**config.mk**
```make
export PLATFORM = asap7
export DESIGN_NAME = pc_select_reg_flat
export DESIGN_NICKNAME = d
export VERILOG_FILES = /design/src/rtl/pc_select_reg_pkg.sv /design/src/rtl/pc_select_reg_if.sv /design/src/rtl/pc_select_reg_pc_src_mux.sv /design/src/rtl/pc_select_reg.sv /design/src/flat_wrapper.sv
export SDC_FILE = /design/constraint.sdc
export NUM_CORES = 1
export LEC_CHECK = 0
export BUFFER_PORTS_ARGS = -buffer_cell BUFx2_ASAP7_75t_R
export CORE_UTILIZATION = 45
export CORNER = BC
export DETAILED_ROUTE_END_ITERATION = 8
export PLACE_DENSITY = 0.84
export SLEW_MARGIN = 20
export SYNTH_ARGS = -nofsm -noshare
export SYNTH_HDL_FRONTEND = slang
export SYNTH_SLANG_ARGS = --single-unit
```
**constraint.sdc**
```tcl
# times in ps, capacitances in fF
create_clock -name clk -period 410 [get_ports clk]
set_clock_uncertainty 5 [all_clocks]
set_input_delay 41 -clock clk [delete_from_list [all_inputs] [get_ports clk]]
set_output_delay 41 -clock clk [all_outputs]
set_load 5 [all_outputs]
```
**src/rtl/pc_select_reg_pkg.sv**
```systemverilog
// Shared types and constants for the PC source/exception unit.
package pc_sel_pkg;

    typedef enum logic [1:0] {
        IDLE  = 2'd0,
        SAVE  = 2'd1,
        FETCH = 2'd2
    } pc_state_e;

    localparam logic [1:0] EXC_OPCODE = 2'd0;
    localparam logic [1:0] EXC_OVF    = 2'd1;
    localparam logic [1:0] EXC_DIV0   = 2'd2;
    localparam logic [1:0] EXC_ALIGN  = 2'd3;

    localparam int DEF_VEC_BASE = 253;

endpackage

```
**src/rtl/pc_select_reg_if.sv**
```systemverilog
// Control/datapath bundle for pc_select_reg.
// The align_err signal exists only when PC_SEL_ALIGN_CHECK_EN is defined.
interface pc_select_reg_if #(
    parameter int WIDTH   = 32,
    parameter int NUM_SRC = 6,
    parameter int SEL_W   = 3
);
    logic [SEL_W-1:0]         sel;
    logic [NUM_SRC*WIDTH-1:0] src_data;
    logic                     pc_load;
    logic                     exc_req;
    logic [1:0]               exc_code;
    logic                     busy;
    logic [WIDTH-1:0]         pc_out;
    logic [WIDTH-1:0]         epc_out;
    logic                     sel_err;
    logic                     vec_req;
    logic [WIDTH-1:0]         vec_addr;
    logic                     vec_ack;
    logic [7:0]               vec_data;
`ifdef PC_SEL_ALIGN_CHECK_EN
    logic                     align_err;
`endif

    modport master (
        output sel, src_data, pc_load, exc_req, exc_code, vec_ack, vec_data,
        input  busy, pc_out, epc_out, sel_err, vec_req, vec_addr
`ifdef PC_SEL_ALIGN_CHECK_EN
        , input align_err
`endif
    );

    modport slave (
        input  sel, src_data, pc_load, exc_req, exc_code, vec_ack, vec_data,
        output busy, pc_out, epc_out, sel_err, vec_req, vec_addr
`ifdef PC_SEL_ALIGN_CHECK_EN
        , output align_err
`endif
    );

endinterface

```
**src/rtl/pc_select_reg_pc_src_mux.sv**
```systemverilog
// Combinational NUM_SRC-to-1 selector; out-of-range selects yield zero and sel_valid_o low.
module pc_src_mux #(
    parameter int WIDTH   = 32,
    parameter int NUM_SRC = 6,
    parameter int SEL_W   = 3
) (
    input  logic [SEL_W-1:0]         sel_i,
    input  logic [NUM_SRC*WIDTH-1:0] src_i,
    output logic [WIDTH-1:0]         data_o,
    output logic                     sel_valid_o
);

    always_comb begin
        data_o      = '0;
        sel_valid_o = 1'b0;
        for (int i = 0; i < NUM_SRC; i++) begin
            if (sel_i == SEL_W'(i)) begin
                data_o      = src_i[i*WIDTH +: WIDTH];
                sel_valid_o = 1'b1;
            end
        end
    end

endmodule

```
**src/rtl/pc_select_reg.sv**
```systemverilog
// PC source mux + PC/EPC registers + exception vector sequencer (IDLE/SAVE/FETCH).
// Define PC_SEL_ALIGN_CHECK_EN to reject misaligned loads and raise a code-3 exception.
module pc_select_reg
    import pc_sel_pkg::*;
#(
    parameter int WIDTH      = 32,
    parameter int NUM_SRC    = 6,
    parameter int SEL_W      = 3,
    parameter int RESET_PC   = 0,
    parameter int EPC_OFFSET = 4,
    parameter int VEC_BASE   = DEF_VEC_BASE
) (
    input  logic              clk,
    input  logic              reset,
    pc_select_reg_if.slave    bus
);

    pc_state_e        state_q, state_d;
    logic [WIDTH-1:0] pc_q, pc_d;
    logic [WIDTH-1:0] epc_q, epc_d;
    logic [1:0]       code_q, code_d;
    logic             sel_err_q, sel_err_d;
    logic [WIDTH-1:0] mux_data;
    logic             sel_valid;
    logic             take_exc;
`ifdef PC_SEL_ALIGN_CHECK_EN
    logic             align_err_q, align_err_d;
    logic             align_exc_q, align_exc_d;
`endif

    pc_src_mux #(.WIDTH(WIDTH), .NUM_SRC(NUM_SRC), .SEL_W(SEL_W)) u_mux (
        .sel_i       (bus.sel),
        .src_i       (bus.src_data),
        .data_o      (mux_data),
        .sel_valid_o (sel_valid)
    );

    always_comb begin
        state_d   = state_q;
        pc_d      = pc_q;
        epc_d     = epc_q;
        code_d    = code_q;
        sel_err_d = 1'b0;
        take_exc  = bus.exc_req;
`ifdef PC_SEL_ALIGN_CHECK_EN
        align_err_d = 1'b0;
        align_exc_d = align_exc_q;
        // A rejected misaligned load becomes an exception on the following cycle
        take_exc    = bus.exc_req | align_err_q;
`endif
        unique case (state_q)
            IDLE: begin
                if (take_exc) begin
                    state_d = SAVE;
`ifdef PC_SEL_ALIGN_CHECK_EN
                    align_exc_d = align_err_q;
`endif
                end else if (bus.pc_load) begin
                    if (!sel_valid) begin
                        sel_err_d = 1'b1;
`ifdef PC_SEL_ALIGN_CHECK_EN
                    end else if (mux_data[1:0] != 2'b00) begin
                        align_err_d = 1'b1;
`endif
                    end else begin
                        pc_d = mux_data;
                    end
                end
            end
            SAVE: begin
                epc_d   = pc_q - WIDTH'(EPC_OFFSET);
`ifdef PC_SEL_ALIGN_CHECK_EN
                code_d  = align_exc_q ? EXC_ALIGN : bus.exc_code;
`else
                code_d  = bus.exc_code;
`endif
                state_d = FETCH;
            end
            FETCH: begin
                if (bus.vec_ack) begin
                    pc_d    = WIDTH'(bus.vec_data);
                    state_d = IDLE;
                end
            end
            default: state_d = IDLE;
        endcase
    end

    always_ff @(posedge clk or posedge reset) begin
        if (reset) begin
            state_q   <= IDLE;
            pc_q      <= WIDTH'(RESET_PC);
            epc_q     <= '0;
            code_q    <= '0;
            sel_err_q <= 1'b0;
`ifdef PC_SEL_ALIGN_CHECK_EN
            align_err_q <= 1'b0;
            align_exc_q <= 1'b0;
`endif
        end else begin
            state_q   <= state_d;
            pc_q      <= pc_d;
            epc_q     <= epc_d;
            code_q    <= code_d;
            sel_err_q <= sel_err_d;
`ifdef PC_SEL_ALIGN_CHECK_EN
            align_err_q <= align_err_d;
            align_exc_q <= align_exc_d;
`endif
        end
    end

    assign bus.pc_out   = pc_q;
    assign bus.epc_out  = epc_q;
    assign bus.sel_err  = sel_err_q;
    assign bus.busy     = (state_q != IDLE);
    assign bus.vec_req  = (state_q == FETCH);
    assign bus.vec_addr = (state_q == FETCH) ? (WIDTH'(VEC_BASE) + WIDTH'(code_q)) : '0;
`ifdef PC_SEL_ALIGN_CHECK_EN
    assign bus.align_err = align_err_q;
`endif

endmodule

```
**src/flat_wrapper.sv**
```systemverilog
// flat-port wrapper written by rule: the top's interface ports become plain ports
module pc_select_reg_flat import pc_sel_pkg::*;
#(
    parameter int WIDTH      = 32,
    parameter int NUM_SRC    = 6,
    parameter int SEL_W      = 3,
    parameter int RESET_PC   = 0,
    parameter int EPC_OFFSET = 4,
    parameter int VEC_BASE   = DEF_VEC_BASE
)
  (clk, reset, bus_sel, bus_src_data, bus_pc_load, bus_exc_req, bus_exc_code, bus_vec_ack, bus_vec_data, bus_busy, bus_pc_out, bus_epc_out, bus_sel_err, bus_vec_req, bus_vec_addr);
  pc_select_reg_if #(.WIDTH(WIDTH), .NUM_SRC(NUM_SRC), .SEL_W(SEL_W)) bus_i ();
  input  logic clk;
  input  logic reset;
  input wire logic [$bits(bus_i.sel)-1:0] bus_sel;
  input wire logic [$bits(bus_i.src_data)-1:0] bus_src_data;
  input wire logic [$bits(bus_i.pc_load)-1:0] bus_pc_load;
  input wire logic [$bits(bus_i.exc_req)-1:0] bus_exc_req;
  input wire logic [$bits(bus_i.exc_code)-1:0] bus_exc_code;
  input wire logic [$bits(bus_i.vec_ack)-1:0] bus_vec_ack;
  input wire logic [$bits(bus_i.vec_data)-1:0] bus_vec_data;
  output wire logic [$bits(bus_i.busy)-1:0] bus_busy;
  output wire logic [$bits(bus_i.pc_out)-1:0] bus_pc_out;
  output wire logic [$bits(bus_i.epc_out)-1:0] bus_epc_out;
  output wire logic [$bits(bus_i.sel_err)-1:0] bus_sel_err;
  output wire logic [$bits(bus_i.vec_req)-1:0] bus_vec_req;
  output wire logic [$bits(bus_i.vec_addr)-1:0] bus_vec_addr;
  assign bus_i.sel = bus_sel;
  assign bus_i.src_data = bus_src_data;
  assign bus_i.pc_load = bus_pc_load;
  assign bus_i.exc_req = bus_exc_req;
  assign bus_i.exc_code = bus_exc_code;
  assign bus_i.vec_ack = bus_vec_ack;
  assign bus_i.vec_data = bus_vec_data;
  assign bus_busy = bus_i.busy;
  assign bus_pc_out = bus_i.pc_out;
  assign bus_epc_out = bus_i.epc_out;
  assign bus_sel_err = bus_i.sel_err;
  assign bus_vec_req = bus_i.vec_req;
  assign bus_vec_addr = bus_i.vec_addr;
  pc_select_reg #(.WIDTH(WIDTH), .NUM_SRC(NUM_SRC), .SEL_W(SEL_W), .RESET_PC(RESET_PC), .EPC_OFFSET(EPC_OFFSET), .VEC_BASE(VEC_BASE)) u_core (.clk(clk), .reset(reset), .bus(bus_i));
endmodule
```
=== Word level (Yosys, flattened, before mapping) ===
Cells that the tools add are included.

* Bits of input ports: 210
* Output and inout bits: 99
* Register bits after elaboration: 69
* Word-level logic and storage cells: 50

* Reduce and logical (&&, ||, !) cells: 6
* Muxes and demuxes: 25
* Add/subtract/negate cells: 2
* Eq/ne operators: 12

{| class="wikitable"
|+ Operator list
! kind !! count
|-
| $mux W32 || 11
|-
| $pmux W32 S2 || 1
|-
| $sub A32 B3 Y32 const B || 1
|-
| $mux W1 || 10
|-
| $add A8 B2 Y9 const A || 1
|-
| $ne A2 B2 Y1 const B || 4
|-
| $eq A3 B2 Y1 const B || 2
|-
| $eq A3 B3 Y1 const B || 2
|-
| $pmux W2 S3 || 1
|-
| $reduce_and A5 Y1 || 1
|-
| $mux W2 || 2
|-
| $reduce_bool A2 Y1 || 2
|-
| $eq A3 B1 Y1 const B || 1
|-
| $logic_not A3 Y1 || 1
|-
| $eq A2 B1 Y1 const B || 1
|-
| $eq A2 B2 Y1 const B || 1
|-
| $logic_not A2 Y1 || 1
|-
| $ne A2 B1 Y1 const B || 1
|-
| $reduce_and A2 Y1 || 1
|}

=== Depth between registers and ports, before layout ===
* Word-level depth: 11
* Depth in mapped cells: 9
* Depth with buffers taken out: 6

=== Hierarchy ===
Synthesis repeated with hierarchy kept, for this count alone.

* Cells, all modules: 642
* Area, all modules: 82.012 µm²

{| class="wikitable"
|+ By module, submodules not included
! module !! area each (µm²) !! cells an instance !! times used !! seq. area each (µm²)
|-
| pc_select_reg || 59.516 || 423 || 1 || 26.157
|-
| pc_src_mux || 22.497 || 219 || 1 || 0.000
|}

=== Worst setup path before layout ===
Ideal clock, no wire load.

* Kind: register -> output
* From: register u_core.state_q[1]
* To: output bus_vec_addr[3]
* Setup slack: 190.3 ps
* Stages on the path, launching flop included: 8
* Arrival: 173.7 ps
* Required time: 364.0 ps
* Buffers on the path: 3
* Cells stage by stage: DFFASRHQNx1 > BUFx4f > INVx1 > NAND2x1 > INVx1 > BUFx3 > OA21x2 > BUFx2

* Word-level cells in the longest chain between the ends: 2

{| class="wikitable"
|+ RTL lines
! what !! line !! source
|-
| start: declaration || pc_select_reg.sv:18 || <nowiki>pc_state_e state_q, state_d;</nowiki>
|-
| start signal: assignment || pc_select_reg.sv:101 || <nowiki>state_q <= state_d;</nowiki>
|-
| $eq A2 B2 Y1 || - ||
|-
| via bus_vec_req || flat_wrapper.sv:26 || <nowiki>output wire logic [$bits(bus_i.vec_req)-1:0] bus_vec_req;</nowiki>
|-
| $mux W32 || pc_select_reg.sv:118 || <nowiki>assign bus.vec_addr = (state_q == FETCH) ? (WIDTH'(VEC_BASE) + WIDTH'(code_q)) : '0;</nowiki>
|-
| end: declaration || flat_wrapper.sv:27 || <nowiki>output wire logic [$bits(bus_i.vec_addr)-1:0] bus_vec_addr;</nowiki>
|}

The timed path passes the listed nets, and every way through them passes these cells.

=== Worst setup path after layout ===
* From: register u_core.state_q[1]
* To: output bus_vec_addr[7]

* Word-level cells in the longest chain between the ends: 2

{| class="wikitable"
|+ RTL lines
! what !! line
|-
| $eq A2 B2 Y1 || pc_select_reg.sv:118
|-
| $mux W32 || pc_select_reg.sv:118
|}

No other way between the ends.

==> run_results.csv <==
group,metric,value,unit
outcome,outcome,"finished clean",
global_routing,grtUsagem3,23.5,%
global_routing,top_usage_layer,"M2",
yosys,yosys_register_bits,69,
yosys,synth-seq-area-share,35.4,%
cts,cts_hold_buf,1,
critical_path,worstReg2RegStart,"u_core.state_q[1]",
sta,grt_setup_unrepaired,"false",
cts,cts_root_buf,"BUFx4",
yosys,synth.distinct_cells,38,
cts,post-cts-setup-buffers,0,
sta,maxSlewHeadroom,28.3,%
detailed_routing,drt-total-wl,2280,um
critical_path,path_class,"reg -> out",
detailed_routing,via_count,7165,
global_routing,grt_use_m2,25.7,%
floorplan,dieArea,219,sq um
sta,setup_viol,0,
yosys,ys_warn_count,1,
layout,utilization,60.0,%
layout,register_area,26.2,sq um
power,p_leak,50.3,nW
layout,multi_input_area,38.0,sq um
floorplan,core,162,sq um
critical_path,cp_max_fo,12,
layout,final_common_cell,"BUFx2",
yosys,syn_area_per_cell,0.132,sq um
cts,tritoncts,"done",
detailed_routing,wl_per_cell,2.35,um
detailed_routing,vias_per_cell,7.38,
sta,slew_viol_final,0,
sta,max_freq,2940,MHz
cts,htreeDepth,3,
hold_path,min_to,"u_core.code_q[1]",
floorplan,ios,309,
sta,max_slew.worst_pin.slew,230,ps
floorplan,die_w,14.8,um
cts,clk_path_buf_depth,2,
critical_path,timing.rr.end,"u_core.bus.pc_out[3]",
yosys,synthCells,560,
cts,cts_buffers,9,
global_routing,grt_max_degree,70,
global_routing,grt_use_total,12.4,%
global_routing,grt_pass1_wl,3390,um
floorplan,die_height,14.8,um
floorplan,rows,47,
detailed_routing,drcViolationCount,0,
placed_design,portBuffers,285,
layout,fill_cells,885,
placed_design,dp_hpwl,1840,um
yosys,ys.flop_type,"DFFASRHQNx1",
sta,fin_crit_sh,82.8,%
cts,cts_sinks,69,
critical_path,required,364,ps
sta,setup_tns,0,ps
layout,final_nets,1083,
global_routing,grt_use_m4,6.53,%
layout,mostFrequentLayoutCells,"BUFx2 (290), AO32x1 (96), INVx1 (72)",
cts,clk_latency,46,ps
critical_path,endpoint_kind,"output pin",
detailed_routing,first_pass_iters,4,
power,ir_worst_vdd,4.46,mV
hold_path,holdCritPathClass,"in -> reg",
critical_path,crit_arrival,294,ps
hold_path,min_from,"bus_exc_code[1]",
layout,antenna_cells,0,
critical_path,reg2regPathDepth,6,
sta,hold_viol,0,
floorplan,initial_utilization,45.6,%
power,power_density,17600,mW/mm^2
global_routing,grt_overflow_total,0,
critical_path,r2r_setup_slack,91,ps
detailed_routing,first_iter_violations,199,
critical_path,setup.worst_path.start_class,"flop",
layout,drive_gt1_share,44.4,%
yosys,netlist_area,73.8,sq um
detailed_routing,ant_nets,0,
placed_design,gp_congestion,0.643,
cts,clk_pin_slew_worst_paths,16,ps
layout,area_delta_synth_final,31.5,%
global_routing,grt_pass1_vias,6744,
cts,cts_resized,0,
sta,period_needed,340,ps
yosys,synthArstFlopShare,100,%
run,cap_violations,0,
hold_path,min_path_cells,2,
[worst max-delay path by stage]
stage | slack, ps | to | startpoint | cells after the start
3_5_place_dp | 96 | u_core.bus.pc_out[4] | u_core.state_q[1] | 6
2_1_floorplan | 190 | bus_vec_addr[3] | u_core.state_q[1] | 7
6_report | 70 | bus_vec_addr[7] | u_core.state_q[1] | 5
5_1_grt | 62 | bus_vec_addr[7] | u_core.state_q[1] | 5
3_3_place_gp | 102 | u_core.bus.pc_out[4] | u_core.state_q[1] | 6
4_1_cts | 73 | bus_vec_addr[3] | u_core.state_q[1] | 5
[stage by stage]
| stage | hold slack (ps) | power (mW) | worst slack, ps | area [sq um] | cells |
|---|---|---|---|---|---|
| finish | 2.81 | 1.71 | 70.4 | 97.0 | 971 |
| global route | 0.818 | 1.76 | 61.6 | 97.0 | 971 |
| CTS | 0.684 | 1.71 | 72.6 | 96.9 | 970 |
| detailed placement | 34.0 | 1.52 | 96.0 | 95.1 | 954 |
| global placement | 33.5 | 1.51 | 102 | 95.1 | 954 |
| floorplan | 31.3 | 1.33 | 190 | 77.7 | 650 |
[synthesized netlist by cell type, types with 6 or more instances]
| master | number | area (sq um) |
|---|---|---|
| AOI211x1 | 6 | 1.05 |
| AND3x1 | 26 | 2.27 |
| AND2x2 | 35 | 3.06 |
| AO32x1 | 96 | 11.2 |
| BUFx3 | 7 | 0.612 |
| AO21x1 | 36 | 3.15 |
| NAND2x1 | 8 | 0.700 |
| INVx1 | 73 | 3.19 |
| BUFx6f | 6 | 0.875 |
| XNOR2x2 | 20 | 3.21 |
| AND4x1 | 11 | 1.12 |
| OAI22x1 | 6 | 0.875 |
| DFFASRHQNx1 | 69 | 26.2 |
| OA21x2 | 9 | 0.919 |
| OAI21x1 | 9 | 1.05 |
| BUFx2 | 59 | 4.30 |
| AO22x1 | 11 | 1.44 |
| OR3x1 | 31 | 2.71 |
[worst max-delay path: stages, from the launching register on]
cell         delay [ps]
DFFASRHQNx1          65
INVx1                28
NAND2x1              48
INVx1                50
OA21x2               31
BUFx2                22
[kinds of logic after synthesis]
logic type             count (synthesis)  share of synthesized area, %
AO/OA/AOI/OAI                        191                          30.2
XOR/XNOR                              24                          5.28
buffers and inverters                150                          12.9
flip-flops                            69                          35.4
other                                  2                         0.119
AND/OR/NAND/NOR                      124                          16.0
[registers in the layout, indices dropped and copies added, names as in the netlist]
name and cells:
u_core.code_q 2, u_core.bus.epc_out 32, u_core.bus.pc_out 32, u_core.bus.sel_err 1, u_core.state_q 2
[layout make-up]
class	instances	share of cell area, %
flip-flops and latches	69	27.0
well taps	94	2.83
inverters	74	3.38
repair buffers	288	21.7
multi-input cells	339	39.2
tie cells	92	4.15
clock buffers	15	1.83
[power by group]
group / total, mW / leakage (nW) / internal (mW) / switching (mW)
clock: 0.188 / 1.42 / 0.105 / 0.0833
sequential: 0.495 / 7.51 / 0.384 / 0.111
combinational: 1.02 / 41.4 / 0.460 / 0.562
[metal layers]
metal	share of wire [%]	vias up	wire length [um]
M3	45	716	1020
M6	0	0	0
M4	15	184	352
M2	32	3677	727
M5	7.9	0	181
M1	-	2588	-
M7	0	-	0
(Power assumes the default switching activity.)
